<file path="src/rtl/hazard_forward_unit.sv">
// Hazard detection and operand-forwarding controller for a 5-stage pipeline.
// Shadows the EX/MEM/WB destination info; all outputs are combinational from that state and ID fields.
module hazard_forward_unit #(
  parameter int REG_W = 5
) (
  input  logic             clk_i,
  input  logic             rst_i,
  input  logic             hold_i,
  input  logic             flush_i,
  input  logic [REG_W-1:0] IDrs_i,
  input  logic [REG_W-1:0] IDrt_i,
  input  logic [REG_W-1:0] IDrd_i,
  input  logic             IDRegWrite_i,
  input  logic             IDMemRead_i,
  output logic [1:0]       ForwardA_o,
  output logic [1:0]       ForwardB_o,
  output logic             stall_o,
  output logic             PCWrite_o,
  output logic             IFIDWrite_o,
  output logic             bubble_o
);

  localparam logic [REG_W-1:0] REG_ZERO = {REG_W{1'b0}};
  localparam logic [1:0]       FWD_NONE = 2'b00;
  localparam logic [1:0]       FWD_WB   = 2'b01;
  localparam logic [1:0]       FWD_MEM  = 2'b10;

  logic [REG_W-1:0] ex_rs_r;
  logic [REG_W-1:0] ex_rt_r;
  logic [REG_W-1:0] ex_rd_r;
  logic             ex_regwrite_r;
  logic             ex_memread_r;
  logic [REG_W-1:0] mem_rd_r;
  logic             mem_regwrite_r;
  logic [REG_W-1:0] wb_rd_r;
  logic             wb_regwrite_r;

  logic             luse_s;
  logic             stall_s;
  logic             bubble_s;
  logic             write_en_s;
  logic [1:0]       fwd_a_s;
  logic [1:0]       fwd_b_s;

  // The younger producer (EX/MEM) wins; register 0 is hard-wired and never forwarded.
  function automatic logic [1:0] fwd_sel(
    input logic [REG_W-1:0] src,
    input logic [REG_W-1:0] mem_rd,
    input logic             mem_we,
    input logic [REG_W-1:0] wb_rd,
    input logic             wb_we
  );
    logic [1:0] sel;
    if (mem_we && (mem_rd != REG_ZERO) && (mem_rd == src)) begin
      sel = FWD_MEM;
    end else if (wb_we && (wb_rd != REG_ZERO) && (wb_rd == src)) begin
      sel = FWD_WB;
    end else begin
      sel = FWD_NONE;
    end
    return sel;
  endfunction

  // Load-use detection, stall/bubble/enable generation and forward selects.
  always_comb begin
    luse_s     = ex_memread_r && (ex_rd_r != REG_ZERO) &&
                 ((ex_rd_r == IDrs_i) || (ex_rd_r == IDrt_i));
    stall_s    = luse_s && !flush_i && !hold_i;
    bubble_s   = (stall_s || flush_i) && !hold_i;
    write_en_s = !stall_s && !hold_i;
    fwd_a_s    = fwd_sel(ex_rs_r, mem_rd_r, mem_regwrite_r, wb_rd_r, wb_regwrite_r);
    fwd_b_s    = fwd_sel(ex_rt_r, mem_rd_r, mem_regwrite_r, wb_rd_r, wb_regwrite_r);
  end

  // Output drive.
  always_comb begin
    ForwardA_o  = fwd_a_s;
    ForwardB_o  = fwd_b_s;
    stall_o     = stall_s;
    bubble_o    = bubble_s;
    PCWrite_o   = write_en_s;
    IFIDWrite_o = write_en_s;
  end

  // Shadow pipeline: clears on reset, frozen on hold, otherwise advances one stage.
  always_ff @(posedge clk_i) begin
    if (rst_i) begin
      ex_rs_r        <= REG_ZERO;
      ex_rt_r        <= REG_ZERO;
      ex_rd_r        <= REG_ZERO;
      ex_regwrite_r  <= 1'b0;
      ex_memread_r   <= 1'b0;
      mem_rd_r       <= REG_ZERO;
      mem_regwrite_r <= 1'b0;
      wb_rd_r        <= REG_ZERO;
      wb_regwrite_r  <= 1'b0;
    end else if (!hold_i) begin
      wb_rd_r        <= mem_rd_r;
      wb_regwrite_r  <= mem_regwrite_r;
      mem_rd_r       <= ex_rd_r;
      mem_regwrite_r <= ex_regwrite_r;
      if (bubble_s) begin
        ex_rs_r       <= REG_ZERO;
        ex_rt_r       <= REG_ZERO;
        ex_rd_r       <= REG_ZERO;
        ex_regwrite_r <= 1'b0;
        ex_memread_r  <= 1'b0;
      end else begin
        ex_rs_r       <= IDrs_i;
        ex_rt_r       <= IDrt_i;
        ex_rd_r       <= IDrd_i;
        ex_regwrite_r <= IDRegWrite_i;
        ex_memread_r  <= IDMemRead_i;
      end
    end else begin
      ex_rs_r        <= ex_rs_r;
      ex_rt_r        <= ex_rt_r;
      ex_rd_r        <= ex_rd_r;
      ex_regwrite_r  <= ex_regwrite_r;
      ex_memread_r   <= ex_memread_r;
      mem_rd_r       <= mem_rd_r;
      mem_regwrite_r <= mem_regwrite_r;
      wb_rd_r        <= wb_rd_r;
      wb_regwrite_r  <= wb_regwrite_r;
    end
  end

endmodule

</file>
<file path="config.mk">
export PLATFORM = ihp-sg13g2
export DESIGN_NAME = hazard_forward_unit
export DESIGN_NICKNAME = d
export VERILOG_FILES = /design/src/rtl/hazard_forward_unit.sv
export SDC_FILE = /design/constraint.sdc
export NUM_CORES = 1
export LEC_CHECK = 0
export BUFFER_PORTS_ARGS = -buffer_cell sg13g2_buf_2
export CAP_MARGIN = 20
export CORE_MARGIN = 22
export CORE_UTILIZATION = 55
export CTS_BUF_LIST = sg13g2_buf_16
export DETAILED_ROUTE_END_ITERATION = 10
export PLACE_DENSITY = 0.81
export SLEW_MARGIN = 10
export SYNTH_ARGS = -nofsm -noshare
export SYNTH_HDL_FRONTEND = slang
export SYNTH_SLANG_ARGS = --single-unit
</file>
<file path="constraint.sdc">
create_clock -name clk_i -period 1.7 [get_ports clk_i]
set_clock_uncertainty 0.1 [all_clocks]
set_input_delay 0.255 -clock clk_i [delete_from_list [all_inputs] [get_ports clk_i]]
set_output_delay 0.255 -clock clk_i [all_outputs]
set_load 0.01 [all_outputs]
</file>
==> parameters.txt, run 1 <==
Parameter                              Value

Outcome
  Outcome ... finished clean

Placement
  DP HPWL ... just over 4 mm
  Routability congestion estimate ... between 0.5 and 0.6
  Number of input and output port buffers inserted ... 28
  Placed Instances ... 240
  Placement Setup Slack ... around 320 ps

Clock tree
  Count of hold-fix buffers inserted at cts ... 0
  Max H-tree Level ... 3
  CTS clock-pin slew for the worst setup and hold paths ... ~20 ps
  Clock sink count ... 29
  TritonCTS Buffers ... 9
  TritonCTS clock tree ... done
  Clk Latency, worst-skew pair ... between 150 and 200 ps
  Number of gates resized after CTS ... 0
  Postcts setup bufs ... 0
  Root buf cell ... sg13g2_buf_16
  Maximum buffer depth of the clock tree ... 2

Logic synthesis
  Top post-synthesis cells by area ... sg13g2_dfrbpq_1 (48%), sg13g2_xor2_1 (12%), sg13g2_nand2_1 (11%)
  Most common cell in the synthesized netlist ... sg13g2_nand2_1
  Flip-flop cell with the highest count after synthesis ... sg13g2_dfrbpq_1
  Share of the yosys chip area belonging to registers ... 0.485
  Post-Syn Instances ... around 180
  Post-synthesis sequential element count ... 29
  Number of warnings reported in the yosys synthesis log ... 1
  Avg Inst Size Synth ... around 16 µm²
  Compound-gate portion of the synthesized area ... 0.103
  Netlist area before placement ... roughly 2900 µm²
  Dominant combinational cell family by area after synthesis ... simple AND/OR/NAND/NOR gates
  Most common library cells after synthesis ... sg13g2_nand2_1 (46), sg13g2_dfrbpq_1 (29), sg13g2_xor2_1 (24), sg13g2_o21ai_1 (20), sg13g2_nand2b_1 (14)
  Area fraction of the dominant cell type after synthesis ... 0.485
  Cell type with the largest total area after synthesis ... sg13g2_dfrbpq_1
  Post-synthesis mux area share ... 0
  Xor-xnor portion of the synthesized cell area ... 0.149
  Area share of and/or/nand/nor cells after synthesis ... 0.235
  Synth cell types ... 20

Critical path
  Crit path buffers/inverters ... 1
  Number of cells on the worst reg-to-reg path ... 6
  CP max-delay cell ... sg13g2_dfrbpq_1
  Crit path cell chain ... or4_1 -> o21ai_1 -> nor4_1 -> nor4_1 -> buf_2
  Flop2flop setup slack ... 350 ps
  Crit start category ... flip-flop
  Type of destination of the critical path ... output pin
  Worst reg2reg path endpoint ... ex_rt_r[0]$_SDFFE_PP0N_
  Library cell appearing most often on the critical path ... sg13g2_nor4_1
  Data arrival time at the worst-slack endpoint ... between 1000 and 1500 ps
  Biggest fanout along the worst timing path ... 5
  Worst reg2reg path startpoint ... ex_rd_r[2]$_SDFFE_PP0N_
  Worst EP required ... roughly 1300 ps
  Category of cells accounting for the largest share of critical-path delay ... simple AND/OR/NAND/NOR gates
  Type of the worst setup path ... flip-flop to output pin
  Stage delay of the slowest cell on the critical path ... ~220 ps

Global routing
  Vias in the first global route ... approximately 1.4k
  All-layer global routing usage ... 0.0593
  Remaining global-route overflow ... 0
  Largest net degree at the start of global routing ... 9
  Number of antenna violations at the first check in global routing ... 0
  First-pass GRT wire length ... approximately 8.7 mm

Worst hold path
  Min-Delay Endpoint ... ex_rd_r[0]$_SDFFE_PP0N_
  Worst hold-check path type ... primary input to flip-flop
  Worst Hold Launch ... IDrd_i[0]
  Worst Hold Path Cells ... 3

Timing
  Worst relative slew slack ... 0.913
  Tcrit/Tclk final ... 0.872
  Tmin final ... 1480 ps
  Slack of the critical path ... approximately 220 ps
  Number of max-fanout violations in the final report ... 0
  Setup total negative slack ... 0 ps
  Max Slew Vio Count ... 0
  Final hold violations ... 0
  Maximum operating frequency ... between 0.6 and 0.7 GHz
  Unrepaired setup endpoints after global routing ... false
  Worst-Margin Slew ... around 220 ps
  # setup viols final ... 0

Cells and area
  Ant diodes ... 0
  Nets ... 272
  Area added between synthesis and finish ... 29.9%
  Non-Filler Instances ... 252
  Fraction of final layout cells with drive strength greater than 1 ... 0.159

Die
  Number of top-level pins ... 29
  Placeable core area ... 5210 µm²
  Effective utilization at floorplan ... 0.563
  Floorplan die area ... approximately 14000 µm²
  Width of the die ... around 120 µm
  Vert. Die Dim ... 117 µm
  Tap cells ... 0
  Count of standard-cell rows ... 19

Drt
  Post-route antenna net violation count ... 0
  Final routed DRC violation total ... 0
  Initial detailed-routing violation count ... a little under 70
  Average via count per standard cell ... 5.33
  Total via count after detailed routing ... approximately 1.3k
  Routed length per instance ... between 20 and 25 µm
  Routed wire length ... 5.47 mm
  Number of search-and-repair iterations in the first detailed-routing pass ... 4

Pwr
  Cell leakage power ... 0.108 µW
  Peak supply drop ... approximately 0.0097 V
  Power per Cell Area ... ~550 nW/µm²

Run
  Number of violations of the max-capacitance limit ... 0
## how the worst max path moves through the flow
stage / cells after the start / from / slack, ps / endpoint
floorplan: 7 / IDrs_i[4] / 330 / PCWrite_o
global placement: 7 / IDrs_i[4] / 360 / ex_rd_r[0]$_SDFFE_PP0N_
detailed placement: 7 / IDrs_i[4] / 320 / ex_rt_r[0]$_SDFFE_PP0N_
CTS: 5 / mem_rd_r[3]$_SDFFE_PP0N_ / 200 / ForwardB_o[0]
global route: 5 / mem_rd_r[3]$_SDFFE_PP0N_ / 110 / ForwardB_o[0]
finish: 5 / mem_rd_r[3]$_SDFFE_PP0N_ / 220 / ForwardB_o[0]
## cell usage in the layout, fill, tap and decap left out
cell type / instances
sg13g2_nand2_1: 46
sg13g2_dfrbpq_1: 29
sg13g2_tiehi: 29
sg13g2_buf_2: 28
sg13g2_xor2_1: 24
sg13g2_o21ai_1: 20
sg13g2_nand2b_1: 14
sg13g2_a21oi_1: 12
sg13g2_buf_1: 10
sg13g2_buf_16: 9
sg13g2_xnor2_1: 6
sg13g2_nor4_1: 5
sg13g2_nor2_1: 4
sg13g2_or4_1: 4
sg13g2_nand3_1: 3
sg13g2_inv_1: 3
sg13g2_nor3_1: 2
sg13g2_a22oi_1: 1
sg13g2_nor2_2: 1
sg13g2_nor3_2: 1
sg13g2_nor2b_2: 1
## layer usage
| layer | track usage | vias up | routed length [µm] | part of all wire |
|---|---|---|---|---|
| Metal5 | 0 | - | 0 | 0 |
| Metal1 | - | 737 | - | - |
| Metal3 | 0.0820 | 24 | 2260 | 0.41 |
| Metal2 | 0.166 | 583 | 3040 | 0.56 |
| Metal4 | 0 | 0 | 171 | 0.031 |
## stage by stage
stage / util / hold WS (ps) / cell area [µm²] / total power, µW
detailed placement: 0.650 / 192 / 3380 / 1070
global route: 0.731 / 167 / 3810 / 2140
floorplan: - / 162 / 3130 / 1030
CTS: 0.731 / 164 / 3810 / 2100
global placement: 0.650 / 178 / 3380 / 1060
finish: 0.731 / 170 / 3810 / 2090
## worst reg2reg max path: cells and delay by family, from the launching register on
| family | cells | stage delay [ps] |
|---|---|---|
| buffers and inverters | 1 | 220 |
| XOR/XNOR | 1 | 130 |
| flip-flops | 1 | 240 |
| AO/OA/AOI/OAI | 2 | 240 |
| AND/OR/NAND/NOR | 2 | 300 |
## sequential cells by signal, summed over array words and instances (netlist names)
name            count
mem_regwrite_r      1
ex_rt_r             5
ex_regwrite_r       1
ex_rd_r             5
ex_rs_r             5
ex_memread_r        1
wb_regwrite_r       1
mem_rd_r            5
wb_rd_r             5
## kinds of logic after synthesis
kind of cell / Yosys count
other: 1
AOI/OAI and AO/OA: 33
xor gates and xnor gates: 30
buffers and inverters: 8
DFF: 29
and+or+nand+nor: 81
## final cells by class
type,count,area [µm²]
Sequential cell,29,1420
Clock inverter,3,16.3
Timing Repair Buffer,38,327
Tie cell,29,210
Multi-Input combinational cell,144,1420
Fill cell,263,1400
Clock buffer,9,408
## where the power goes
group / switching (µW) / internal (µW) / total, µW
Combinational: 49.1 / 47.0 / 96.0
Clock: 257 / 772 / 1030
Sequential: 15.8 / 950 / 965
Total: 322 / 1770 / 2090
No activity file was read; power rests on OpenSTA's default activity.
==> run 2, diff against run 1 <==
--- a/config.mk
+++ b/config.mk
@@ -8,10 +8,11 @@
 export BUFFER_PORTS_ARGS = -buffer_cell sg13g2_buf_2
 export CAP_MARGIN = 20
 export CORE_MARGIN = 22
-export CORE_UTILIZATION = 55
+export CORE_UTILIZATION = 51
 export CTS_BUF_LIST = sg13g2_buf_16
 export DETAILED_ROUTE_END_ITERATION = 10
-export PLACE_DENSITY = 0.81
+export HOLD_SLACK_MARGIN = 0.12
+export PLACE_DENSITY = 0.78
 export SLEW_MARGIN = 10
 export SYNTH_ARGS = -nofsm -noshare
 export SYNTH_HDL_FRONTEND = slang
==> constraint.sdc (replaced) <==
create_clock -name clk_i -period 1.35 [get_ports clk_i]
set_clock_uncertainty 0.1 [all_clocks]
set_input_delay 0.2025 -clock clk_i [delete_from_list [all_inputs] [get_ports clk_i]]
set_output_delay 0.2025 -clock clk_i [all_outputs]
set_load 0.01 [all_outputs]
==> run 2 against run 1 <==
The flow now finishes with violations (setup timing). Hold slack worse by 41 ps. Sequential power increased by 26%. Critical endpoint unchanged. Clock power grew 25%. Combinational power up 51%. Final area rose by 7.7%. Final cell count rose by 8.3%. Utilization grew 2.6 points. Die area up 4.9%. Worst setup slack worse by 300 ps. Sequential share of layout area is 2.1 points lower. Largest cell class unchanged. Power grew 27%. Critical path type unchanged. Register-to-register slack worse by 180 ps.
==> parameters.txt, run 2 (same netlist as run 1, synthesis figures left out) <==
Parameter                              Value

Pwr
  Switching component of the power ... 407 µW (+26%)
  Seq pwr share ... 0.459 (-0.003)
  Switching share of power ... 0.154 (-0.000516)
  Cell leakage power ... 0.112 µW (+3.9%)
  Portion of total power attributed to the clock network ... 0.486 (-0.006)
  Peak supply drop ... 0.00268 V (-73%)
  Logic pwr share ... 0.055 (+0.009)
  Power per Cell Area ... 647 nW/µm² (+18%)
  Internal portion of total power ... 2240 µW (+27%)

Critical path
  Crit path cell chain ... or4_1 -> o21ai_1 -> buf_1 -> nor4_2 -> nor4_1 -> buf_2
  Category of cells accounting for the largest share of critical-path delay ... simple AND/OR/NAND/NOR gates
  Number of cells on the worst reg-to-reg path ... 6 (unchanged)
  Worst reg2reg path endpoint ... ex_rs_r[4]$_SDFFE_PP0N_
  CP max-delay cell ... sg13g2_or4_1
  Type of destination of the critical path ... output pin
  Worst reg2reg path startpoint ... ex_rd_r[4]$_SDFFE_PP0N_
  Worst setup path endpoint ... ForwardB_o[0]
  Stage delay of the slowest cell on the critical path ... 220 ps (about the same)
  Flop2flop setup slack ... 170 ps (-180 ps)
  Worst EP required ... 1050 ps (-290 ps)
  Stages on worst setup path ... 6 (+1)
  Type of the worst setup path ... flip-flop to output pin
  Data arrival time at the worst-slack endpoint ... 1130 ps (about the same)
  Crit start category ... flip-flop
  Crit. Startpoint ... mem_rd_r[3]$_SDFFE_PP0N_
  Crit path buffers/inverters ... 2 (+1)
  Biggest fanout along the worst timing path ... 3 (-2)

Global routing
  Largest net degree at the start of global routing ... 9 (unchanged)
  Remaining global-route overflow ... 0 (unchanged)
  All-layer global routing usage ... 0.0604 (+0.00117)
  Number of antenna violations at the first check in global routing ... 0 (unchanged)
  First-pass GRT wire length ... 9.25 mm (+6.6%)
  Vias in the first global route ... 1480 (+5.4%)

Clock tree
  TritonCTS Buffers ... 9 (unchanged)
  Maximum buffer depth of the clock tree ... 2 (unchanged)
  Root buf cell ... sg13g2_buf_16
  Max H-tree Level ... 3 (unchanged)
  TritonCTS clock tree ... done
  CTS clock-pin slew for the worst setup and hold paths ... 20 ps (about the same)
  Clk Latency, worst-skew pair ... 160 ps (about the same)
  Clock sink count ... 29 (unchanged)

Drt
  Routed length per instance ... 22.2 µm (+2.4%)
  Routed wire length ... 6.07 mm (+11%)
  Final routed DRC violation total ... 0 (unchanged)
  Post-route antenna net violation count ... 0 (unchanged)
  Number of search-and-repair iterations in the first detailed-routing pass ... 4 (unchanged)
  Total via count after detailed routing ... 1461 (+8.7%)
  Average via count per standard cell ... 5.35 (+0.34%)
  Initial detailed-routing violation count ... 84 (+22%)

Cells and area
  Final core utilization ... 0.758 (+0.0264)
  Fraction of final layout cells with drive strength greater than 1 ... 0.223 (+0.0647)
  Ant diodes ... 0 (unchanged)
  Commonest non-fill, non-tap cell in the layout ... sg13g2_nand2_1
  Area added between synthesis and finish ... 39.9%
  Highest-count cells in the layout ignoring fill and taps ... sg13g2_nand2_1 (46), sg13g2_buf_2 (30), sg13g2_tiehi (29), sg13g2_xor2_1 (24), sg13g2_buf_1 (22)
  Nets ... 293 (+7.7%)

Die
  Number of top-level pins ... 29 (unchanged)
  Effective utilization at floorplan ... 0.541 (-0.0215)
  Tap cells ... 0 (unchanged)
  Count of standard-cell rows ... 19 (unchanged)
  Placeable core area ... 5410 µm² (+4.0%)
  Vert. Die Dim ... 120 µm (+2.4%)
  Width of the die ... 120 µm (+2.4%)
  Floorplan die area ... 14400 µm² (+4.9%)

Timing
  Worst relative slew slack ... 0.922 (+0.00890)
  Max Slew Vio Count ... 0 (unchanged)
  Worst hold slack across all endpoints ... 130 ps (-40.7 ps)
  Maximum operating frequency ... between 0.6 and 0.7 GHz
  Unrepaired setup endpoints after global routing ... true
  Tmin final ... between 1000 and 1500 ps
  Final hold violations ... 0 (unchanged)
  Worst-Margin Slew ... 195 ps (-22.3 ps)
  Tcrit/Tclk final ... 1.06
  # setup viols final ... 2 (+2)
  Slack of the critical path ... -80.2 ps (-298 ps)
  Number of max-fanout violations in the final report ... 0 (unchanged)

Outcome
  Outcome ... finished with violations
  Failing checks ... setup timing

Placement
  DP HPWL ... 4.35 mm (+4.6%)
  Number of input and output port buffers inserted ... 28 (unchanged)
  Routability congestion estimate ... 0.515 (+1.4%)

Worst hold path
  Worst hold-check path type ... primary input to flip-flop
  Worst Hold Path Cells ... 3 (unchanged)

Run
  Number of violations of the max-capacitance limit ... 0 (unchanged)
## run 2: area by class of cell
type                    instances  area (µm²)
clock buffers                   9         408
clock inverters                 3        16.3
fillers                       241        1310
multi-input cells             144        1480
flip-flops and latches         29        1440
tie cells                      29         210
repair buffers                 59         546
## run 2: through the flow
step / total power (µW) / worst slack [ps] / instances / setup TNS, ps / area, µm²
after detailed placement: 1340 / 113 / 243 / 0 / 3400
after CTS: 2660 / -6.75 / 267 / -6.75 / 4020
after global routing: 2710 / -118 / 273 / -310 / 4100
after floorplan: 1290 / 60.3 / 210 / 0 / 3130
after global placement: 1340 / 131 / 243 / 0 / 3400
final: 2650 / -80.2 / 273 / -154 / 4100
## run 2: routing by layer
| metal | routed length [µm] | GRT usage |
|---|---|---|
| Metal5 | 0 | 0 |
| Metal4 | 93 | 0 |
| Metal3 | 2500 | 0.0877 |
| Metal2 | 3470 | 0.164 |
## run 2: worst min-delay path by stage
stage	to	slack, ps	from
6_report	ex_rt_r[1]$_SDFFE_PP0N_	130	IDrt_i[1]
2_1_floorplan	mem_rd_r[3]$_SDFFE_PP0N_	160	rst_i
3_3_place_gp	ex_memread_r$_SDFFE_PP0N_	170	ex_memread_r$_SDFFE_PP0N_
3_5_place_dp	ex_memread_r$_SDFFE_PP0N_	180	ex_memread_r$_SDFFE_PP0N_
4_1_cts	ex_rd_r[1]$_SDFFE_PP0N_	120	IDrd_i[1]
5_1_grt	ex_rt_r[0]$_SDFFE_PP0N_	130	IDrt_i[0]
## run 2: worst register-to-register path: stages (launching register included)
cell,delay (ps)
sg13g2_dfrbpq_2,210
sg13g2_xor2_1,120
sg13g2_nor3_2,100
sg13g2_a22oi_1,110
sg13g2_nor2_2,130
sg13g2_buf_1,180
sg13g2_o21ai_1,100
## run 2: what timing repair did
action | in CTS | in global routing
hold buffers | 7 | 0
setup endpoints to repair | 4 | 7
setup buffers | 5 | 6
endpoints found under the hold margin | 7 | 0
cloned | 0 | 0
resized for setup | 9 | 11
pin swaps | 6 | 10
## run 2: power by group through the flow
stage	logic [µW]	registers, µW	clock network, µW
finish	145	1220	1290
global route	158	1220	1330
CTS	137	1220	1300
detailed placement	120	1220	0
global placement	117	1220	0
floorplan	78.2	1220	0
